**src/rtl/pipe_skid_reg.sv**
```systemverilog
// pipe_skid_reg: two-entry skid-buffered pipeline register for a
// {data lanes, control bundle, destination tag} payload.
// in_ready comes straight from a flop, so out_ready never reaches the
// upstream side combinationally.
// Optional build macro: PIPE_PERF_CNT_EN adds a saturating stall counter port.
module pipe_skid_reg #(
  parameter int unsigned DATA_W    = 32,
  parameter int unsigned NUM_LANES = 2,
  parameter int unsigned CTRL_W    = 2,
  parameter int unsigned TAG_W     = 5
) (
  input  logic                          clk,
  input  logic                          reset,
  input  logic                          flush,
  input  logic                          in_valid,
  output logic                          in_ready,
  input  logic [NUM_LANES*DATA_W-1:0]   in_data,
  input  logic [CTRL_W-1:0]             in_ctrl,
  input  logic [TAG_W-1:0]              in_tag,
  output logic                          out_valid,
  input  logic                          out_ready,
  output logic [NUM_LANES*DATA_W-1:0]   out_data,
  output logic [CTRL_W-1:0]             out_ctrl,
  output logic [TAG_W-1:0]              out_tag
`ifdef PIPE_PERF_CNT_EN
  ,
  output logic [15:0]                   perf_stall_cnt
`endif
);

  localparam int unsigned BUS_W = NUM_LANES * DATA_W;

  typedef enum logic [1:0] {
    S_EMPTY = 2'd0,
    S_ONE   = 2'd1,
    S_FULL  = 2'd2
  } state_t;

  state_t              state;
  logic [BUS_W-1:0]    skid_data;
  logic [CTRL_W-1:0]   skid_ctrl;
  logic [TAG_W-1:0]    skid_tag;

  logic                accept_c;
  logic                take_c;

  // Handshake qualifiers for both sides of the stage.
  assign accept_c = in_valid & in_ready;
  assign take_c   = out_valid & out_ready;

  // State, main (output) entry and skid entry; vacated entries are zeroed.
  always_ff @(posedge clk or negedge reset) begin
    if (!reset) begin
      state     <= S_EMPTY;
      in_ready  <= 1'b1;
      out_valid <= 1'b0;
      out_data  <= '0;
      out_ctrl  <= '0;
      out_tag   <= '0;
      skid_data <= '0;
      skid_ctrl <= '0;
      skid_tag  <= '0;
    end else if (flush) begin
      state     <= S_EMPTY;
      in_ready  <= 1'b1;
      out_valid <= 1'b0;
      out_data  <= '0;
      out_ctrl  <= '0;
      out_tag   <= '0;
      skid_data <= '0;
      skid_ctrl <= '0;
      skid_tag  <= '0;
    end else begin
      case (state)
        S_EMPTY: begin
          if (accept_c) begin
            state     <= S_ONE;
            out_valid <= 1'b1;
            out_data  <= in_data;
            out_ctrl  <= in_ctrl;
            out_tag   <= in_tag;
          end
        end
        S_ONE: begin
          if (accept_c && take_c) begin
            out_data <= in_data;
            out_ctrl <= in_ctrl;
            out_tag  <= in_tag;
          end else if (accept_c) begin
            state     <= S_FULL;
            in_ready  <= 1'b0;
            skid_data <= in_data;
            skid_ctrl <= in_ctrl;
            skid_tag  <= in_tag;
          end else if (take_c) begin
            state     <= S_EMPTY;
            out_valid <= 1'b0;
            out_data  <= '0;
            out_ctrl  <= '0;
            out_tag   <= '0;
          end
        end
        S_FULL: begin
          if (take_c) begin
            state     <= S_ONE;
            in_ready  <= 1'b1;
            out_data  <= skid_data;
            out_ctrl  <= skid_ctrl;
            out_tag   <= skid_tag;
            skid_data <= '0;
            skid_ctrl <= '0;
            skid_tag  <= '0;
          end
        end
        default: begin
          state     <= S_EMPTY;
          in_ready  <= 1'b1;
          out_valid <= 1'b0;
          out_data  <= '0;
          out_ctrl  <= '0;
          out_tag   <= '0;
          skid_data <= '0;
          skid_ctrl <= '0;
          skid_tag  <= '0;
        end
      endcase
    end
  end

`ifdef PIPE_PERF_CNT_EN
  // Saturating count of cycles the presented entry is back-pressured; flush does not clear it.
  always_ff @(posedge clk or negedge reset) begin
    if (!reset) begin
      perf_stall_cnt <= 16'h0000;
    end else if (out_valid && !out_ready && (perf_stall_cnt != 16'hFFFF)) begin
      perf_stall_cnt <= perf_stall_cnt + 16'd1;
    end
  end
`endif

endmodule

```
**config.mk**
```make
export PLATFORM = asap7
export DESIGN_NAME = pipe_skid_reg
export DESIGN_NICKNAME = d
export VERILOG_FILES = /design/src/rtl/pipe_skid_reg.sv
export SDC_FILE = /design/constraint.sdc
export NUM_CORES = 1
export LEC_CHECK = 0
export BUFFER_PORTS_ARGS = -buffer_cell BUFx2_ASAP7_75t_R
export CORE_AREA = 1 1 15.8 16
export CORNER = TC
export CTS_CLUSTER_SIZE = 25
export DETAILED_ROUTE_END_ITERATION = 10
export DIE_AREA = 0 0 16.8 17
export HOLD_SLACK_MARGIN = 6.0
export MAX_ROUTING_LAYER = M5
export PLACE_DENSITY = 0.78
export REMOVE_ABC_BUFFERS = 1
export SYNTH_ARGS = -nofsm -noshare
export SYNTH_HDL_FRONTEND = slang
export SYNTH_SLANG_ARGS = --single-unit
export TNS_END_PERCENT = 5
```
**constraint.sdc**
```tcl
# times in ps, capacitances in fF
create_clock -name clk -period 220 [get_ports clk]
set_input_delay 44 -clock clk [delete_from_list [all_inputs] [get_ports clk]]
set_output_delay 44 -clock clk [all_outputs]
set_load 1 [all_outputs]
```
; Word-level counts from Yosys, hierarchy flattened
; Cells that the tools add are included.
[classes]
n_bitwise = 2
n_mux = 47
eq_ne = 13
n_reduce_logical = 6
[ops]
columns = cell, count
row1 = $mux W64, 8
row2 = $pmux W64 S3, 2
row3 = $mux W5, 8
row4 = $pmux W5 S3, 2
row5 = $mux W2, 13
row6 = $ne A3 B3 Y1 const B, 6
row7 = $pmux W2 S3, 3
row8 = $ne A4 B4 Y1 const B, 3
row9 = $reduce_and A4 Y1, 3
row10 = $mux W1, 9
row11 = $pmux W1 S3, 2
row12 = $reduce_and A5 Y1, 1
row13 = $ne A2 B2 Y1 const B, 2
row14 = $and A1 B1 Y1, 2
row15 = $eq A2 B1 Y1 const B, 1
row16 = $eq A2 B2 Y1 const B, 1
row17 = $logic_not A2 Y1, 1
row18 = $logic_and A1 B1 Y1, 1
[totals]
inputBits = 76
register_bits = 146
out_inout_bits = 73

; Longest topological paths before layout
; Gate-level depths: netlist of the first run.
[logic_depth]
word_depth = 6
mapped_depth = 7
ltp_nobuf = 4

; Worst setup path before layout of the first run
; OpenSTA, ideal clock, no wires.
[synth_path]
kind = register to register
start = reg state[0]
end = reg out_ctrl[0]
path_slack_ps = -39.6
path_buffers = 3
arrival_time_ps = 231.9
path_stages_with_launch = 8
cell_sequence = DFFASRHQNx1 > BUFx6f > INVx3 > OA211x2 > OR4x1 > BUFx6f > BUFx12f > OAI22x1
[synth_between]
elab_chain_len = 3
elab_cells_between_ends = 10
[synth_lines]
columns = item, line
row1 = "start, declared", 39  ; state_t state;
row2 = "start signal, assigned", 54  ; state <= S_EMPTY;
row3 = "start signal, assigned", 64  ; state <= S_EMPTY;
row4 = "start signal, assigned", 77  ; state <= S_ONE;
row5 = $eq A2 B1 Y1 (tied with other cells), 74  ; case (state)
row6 = $ne A4 B4 Y1 (no source line) (tied with other cells), --
row7 = $reduce_and A4 Y1 (no source line) / $mux W2 (equally long branches), --
row8 = "end signal, assigned", 80  ; out_ctrl <= in_ctrl;
row9 = "end signal, assigned", 87  ; out_ctrl <= in_ctrl;
row10 = "end signal, assigned", 108  ; out_ctrl <= skid_ctrl;
row11 = "end, declared", 23  ; output logic [CTRL_W-1:0] out_ctrl,
; Several ways; a longest one is shown, not always the timed one.
; A chain may end at the register's enable or synchronous reset.

; Worst setup path after layout of the first run
[layout_path]
start = reg state[1]
end = reg out_data[23]
[layout_between]
elab_chain_len = 3
elab_cells_between_ends = 10
[layout_lines]
columns = item, line
row1 = $eq A2 B1 Y1 (tied with other cells), 74
row2 = $ne A4 B4 Y1 (no source line) (tied with other cells), --
row3 = $reduce_and A4 Y1 (no source line) / $mux W64 (equally long branches), --
row4 = "end signal, assigned", 79  ; out_data <= in_data;
row5 = "end signal, assigned", 86  ; out_data <= in_data;
row6 = "end signal, assigned", 107  ; out_data <= skid_data;
row7 = "end, declared", 22  ; output logic [NUM_LANES*DATA_W-1:0] out_data,
; Several ways; a longest one is shown, not always the timed one.

==> metrics.yaml, run 1 <==
hp-class: "in -> reg"
clk_latency_ps: 87
synth_cells: 674
synthTopCellsByArea: "DFFASRHQNx1, AOI221x1, OAI22x1, AO22x1, AND3x1"
n_antenna_cell: 0
drt-initial-drc-count: 184
slowest_delay_ps: 61
worst_slew_margin_rel_pct: 63.74
wl_m4_um: 341
grt_setup_unrepaired: "true"
ys_seq_area_share_pct: 49.45
cts_max_level: 4
post-route-worst-setup-slack_ps: -56.56
fill_cells: 1075
cts_buffer_depth: 2
synth.avg_cell_area_um2: 0.1660
gr-usage-m3_pct: 24.33
utilization_pct: 70.71
gr-usage-m2_pct: 27.41
hold_viol_final: 0
vias: 8996
drt-vias-per-instance: 7.100
wl_per_cell_um: 2.180
drv_slew: 0
leakagePower_nw: 109.0
yosysTopAreaCell: "DFFASRHQNx1"
syn_area_um2: 111.9
top_usage_layer: "M2"
post-route-period-util_pct: 125.7
skew_ps: 6.686
die_w_um: 16.80
grt_pass1_wl_um: 4321
worstSetupPathType: "reg -> reg"
cts_tree: "done"
area_growth_pct: 38.31
dr.pass1.iters: 4
max-vdd-ir-drop_mv: 7.814
outcome: "complete, but fails checks"
root_buffer: "BUFx4"
cp_cell_sequence: "BUFx3 > INVx3 > OA211x2 > OR4x2 > BUFx6f > BUFx12f > OAI22x1"
initial_core_util_pct: 51.12
crit_fanout: 10
rows: 55
yosys.area_share.simple_pct: 7.022
grt-ovfl-total: 0
dp_hpwl_um: 1607
synth_fa_ha_area_share_pct: 0
ys_ff_latch: 146
gp_congestion: 0.6083
drive_gt1_share_pct: 36.82
die_area_um2: 285.6
m2Wirelength_um: 957
use_m4_pct: 3.547
routed_wirelength_um: 2762
synthXorXnorAreaFrac_pct: 0
hold-worst-slack_ps: 9.442
fmax_ghz: 3.616
failed_checks: "setup timing"
yosysMostFrequentCell: "DFFASRHQNx1"
synth_top_area_share_pct: 49.45
cts_buffers: 17
total_power_mw: 2.250
p_per_area_nw_per_um2: 14540
synth-compound-area-share_pct: 32.01
nets: 1220
core_area_um2: 218.9
cp_top_family: "buffers and inverters"
dp_worst_setup_slack_ps: -61.28
worstSetupEndpointType: "flip-flop"
ys_types: 25
die_h_um: 17
antenna_left: 0
synth-main-ff-cell: "DFFASRHQNx1"
crit_path_top_delay_cell: "DFFASRHQNx1"
worstPathArrival_ps: 337
synth_warnings: 1
post-route-min-period_ps: 276.6
synth_comb_area_leader: "compound AO/OA/AOI/OAI gates"
worst_pin_slew_ps: 116.0
grt_pass1_vias: 8469
synthArstFlopShare_pct: 100.0
pin_count: 149
clk_pin_slew_worst_paths_ps: 17
cp_num_buf_inv: 4
gr-usage-all-layers_pct: 15.48
drcViolationCount: 0
drv_cap: 0
grt_max_degree: 44
wl_m3_um: 1377
crit_required_ps: 281
io_buffer_count: 148
cts.sink_count: 146
startpoint_type: "flip-flop"
yosys-top-cells-count: "DFFASRHQNx1, INVx1, AND3x1"
setup-violations-final: 218
==> through the flow <==
stage,TNS (ps),instances,area [um2]
detailed placement,-8282,1057,131.0
global placement,-7822,1057,131.0
floorplan,-59481,756,112.0
CTS,-7271,1265,153.8
finish,-7795,1267,154.8
global route,-9143,1267,154.8
==> cell type report <==
class / count / area [um2] / share of cell area [%]
flip-flops and latches: 146 / 55.35 / 35.75
well taps: 110 / 3.208 / 2.072
inverters: 149 / 6.619 / 4.276
tie cells: 146 / 6.386 / 4.125
repair buffers: 369 / 34.22 / 22.11
clock inverters: 10 / 0.9040 / 0.5840
clock buffers: 22 / 4.097 / 2.647
multi-input cells: 315 / 44.02 / 28.44
==> metal layers <==
metal	share of wire, %	vias to the layer above
M1	-	3222
M2	35	4985
M3	50	695
M4	12	94
M5	3.1	0
M6	0	0
M7	0	-
==> sequential cells by signal, indices dropped and copies added, names as in the netlist <==
register   count
skid_data     64
skid_tag       5
out_data      64
in_ready       1
skid_ctrl      2
state          2
out_valid      1
out_ctrl       2
out_tag        5
==> repair_timing <==
action / CTS / global route
setup buffers: 16 / 0
gates cloned: 14 / 2
gates resized for setup: 146 / 17
hold buffers: 146 / 0
hold endpoints to repair: 168 / 0
pin swaps: 4 / 10
endpoints found under the setup margin: 218 / 218
==> kinds of logic after synthesis <==
| family | Yosys count |
|---|---|
| AO/OA/AOI/OAI | 228 |
| buffers and inverters | 212 |
| flip-flops | 146 |
| AND/OR/NAND/NOR | 87 |
| other | 1 |
==> cell usage in the layout (no fill, tap or decap), drive strengths merged <==
master     synthesis  final
AOI221            71     71
AO32               1      1
OA211              4      4
OR3                1      1
AND5               1      1
AND4               2      2
AO221              3      3
NAND2              3      3
AO22              71     71
BUF               63    391
AO21               5      5
AND3              74     74
OR4                1      1
OAI22             71     71
INV              149    159
OA21               2      2
NOR2               1      1
AND2               4      4
TIEHI              1    146
DFFASRHQN        146    146
==> final timing paths <==
kind / from / to / slack, ps / cells after the start
worst max-delay path: state[1] / out_data[23] / -57 / 7
worst min-delay path: in_data[15] / out_data[15] / 9 / 5
worst max register to register: state[1] / out_data[23] / -57 / 7
worst min register to register: out_data[44] / out_data[44] / 55 / 1
max in group asynchronous: reset / in_ready / 113 / 4
min in group asynchronous: reset / out_data[8] / 21 / 4
==> worst min-delay path, cell delays in order <==
cell and delay, ps:
BUFx2 15, BUFx2 18, AND3x1 16, AOI221x1 9, OAI22x1 9
==> report_power, final <==
part	switching, mW	leakage [nW]	internal, mW
clock network	0.328	7.09	0.402
registers	0.0638	21.6	0.645
logic	0.413	80.2	0.399
No activity file was read; power rests on OpenSTA's default activity.
==> run 2, diff against run 1 <==
Settings changed: SKIP_LAST_GASP from default to 1.
==> run 2 against run 1 <==
  * The run still ends with setup timing unresolved
  * Total power fell by 1.8%
  * Final area fell by 1.4%
  * Clock power barely moved
  * Via count rose by 0.22%
  * Core utilization fell by 0.99 points
  * Highest routed layer unchanged
==> metrics.yaml, run 2 (same netlist as run 1, synthesis figures left out) <==
cpMostUsedCell: "BUFx3"
dp_hpwl_um: 1607  # unchanged
hp-class: "in -> reg"
drt-initial-drc-count: 220  # +20%
post-route-min-period_ps: 277.9  # +1.392 ps
crit_fanout: 11  # +1
gr-usage-all-layers_pct: 15.49  # about the same
startpoint_type: "flip-flop"
slowest_delay_ps: 60  # about the same
crit_path_top_delay_cell: "DFFASRHQNx1"
failed_checks: "setup timing"
worstPathArrival_ps: 341  # +3 ps
routed_wirelength_um: 2772  # +0.36%
cp_num_buf_inv: 4  # unchanged
nets: 1219  # -0.082%
grt_pass1_wl_um: 4320  # about the same
post-route-period-util_pct: 126.3  # +0.63 points
post-route-worst-setup-slack_ps: -57.95  # -1.392 ps
grt-ovfl-total: 0  # unchanged
area_growth_pct: 36.37
die_w_um: 16.80  # unchanged
top_regs: "out_data (64), skid_data (64)"
fmax_ghz: 3.598  # -0.50%
dp_cells: 1057  # unchanged
final_cells: 1266  # -0.079%
cts_max_level: 4  # unchanged
dr.pass1.iters: 4  # unchanged
grt_max_degree: 44  # unchanged
worstSetupPathType: "reg -> reg"
final_cell_mix: "BUFx2, DFFASRHQNx1, TIEHIx1"
gp_congestion: 0.6083  # unchanged
core_area_um2: 218.9  # unchanged
m2Wirelength_um: 946  # -1.1%
cts_buffers: 17  # unchanged
cp_cell_sequence: "BUFx3 > BUFx3 > NOR2x1 > AO221x1 > AO221x2 > BUFx4f > BUFx12f > OAI22x1"
setup-violations-final: 218  # unchanged
antenna_left: 0  # unchanged
clk_latency_ps: 86  # about the same
hold_viol_final: 0  # unchanged
cp_top_family: "buffers and inverters"
rows: 55  # unchanged
die_h_um: 17  # unchanged
drv_slew: 0  # unchanged
wl_m4_um: 359  # +5.3%
wl_per_cell_um: 2.190  # +0.44%
cts_tree: "done"
skew_ps: 6.483  # -0.2032 ps
dp_worst_setup_slack_ps: -61.28  # unchanged
wl_m3_um: 1373  # -0.29%
clk_pin_slew_worst_paths_ps: 17  # about the same
grt_setup_unrepaired: "true"
io_buffer_count: 148  # unchanged
worst_pin_slew_ps: 115.2  # -0.8048 ps
root_buffer: "BUFx4"
drcViolationCount: 0  # unchanged
n_antenna_cell: 0  # unchanged
pin_count: 149  # unchanged
vias: 9016  # +0.22%
drt-vias-per-instance: 7.122  # +0.30%
crit_required_ps: 283  # +2 ps
max-vdd-ir-drop_mv: 7.731  # -1.1%
worstSetupEndpointType: "flip-flop"
p_per_area_nw_per_um2: 14480  # -0.41%
leakagePower_nw: 102.7  # -5.8%
cts_buffer_depth: 2  # unchanged
layout_commonest_cell: "BUFx2"
die_area_um2: 285.6  # unchanged
outcome: "complete, but fails checks"
total_power_mw: 2.209  # -1.8%
drv_cap: 0  # unchanged
worst_slew_margin_rel_pct: 63.99  # +0.25 points
grt_pass1_vias: 8454  # -0.18%
drive_gt1_share_pct: 36.25  # -0.57 points
initial_core_util_pct: 51.12  # unchanged
tns_ps: -8106  # -311.5 ps
cts.sink_count: 146  # unchanged
-- run 2: changes by cell type in the layout (fill, tap and decap cells not counted), sizes merged --
cell,previous run,this run
BUF,391,390
-- run 2: final timing paths --
path                              start      endpoint  slack (ps)  depth (start not counted)
max                            state[0]    out_tag[4]         -58                          8
min                         in_data[15]  out_data[15]          10                          5
max reg2reg                    state[0]    out_tag[4]         -58                          8
min reg2reg                out_data[54]  out_data[54]          56                          1
max in group asynchronous         reset      in_ready         114                          4
min in group asynchronous         reset   skid_tag[0]          21                          4
-- run 2: what timing repair did --
action | in CTS | in global routing
gates cloned | 14 | 1
hold endpoints to repair | 168 | 0
gates resized for setup | 66 | 4
pin swaps | 3 | 1
setup buffers | 16 | 0
endpoints found under the setup margin | 218 | 218
hold buffers | 146 | 0
-- run 2: power breakdown --
part,internal (mW),total [mW],switching (mW)
Clock,0.402,0.728,0.326
Sequential,0.645,0.709,0.0635
Combinational,0.365,0.773,0.408
-- run 2: layer usage --
| metal | vias up | share of wire [%] | global-route usage, % |
|---|---|---|---|
| M7 | - | 0 | - |
| M6 | 0 | 0 | - |
| M5 | 0 | 3.3 | 2.941 |
| M4 | 94 | 13 | 3.561 |
| M3 | 718 | 50 | 24.16 |
| M2 | 4984 | 34 | 27.54 |
| M1 | 3220 | - | - |
-- run 2: metrics by stage --
stage	utilization (%)	hold WS [ps]	area (um2)
floorplan	-	17.33	112.0
global placement	59.86	56.94	131.0
detailed placement	59.86	57.15	131.0
CTS	69.59	9.077	152.3
global route	69.72	7.027	152.6
finish	69.72	9.799	152.6
-- run 2: worst min-delay path: stages --
cell,delay [ps]
BUFx2,15
BUFx2,18
AND3x1,16
AOI221x1,9
OAI22x1,9
-- run 2: final cells by class --
cell class,instances,area [um2]
Multi-Input combinational cell,315,43.73
Fill cell,1095,66.30
Timing Repair Buffer,368,32.34
Clock inverter,10,0.9040
Sequential cell,146,55.35
Tie cell,146,6.386
Inverter,149,6.619
Clock buffer,22,4.097
Tap cell,110,3.208
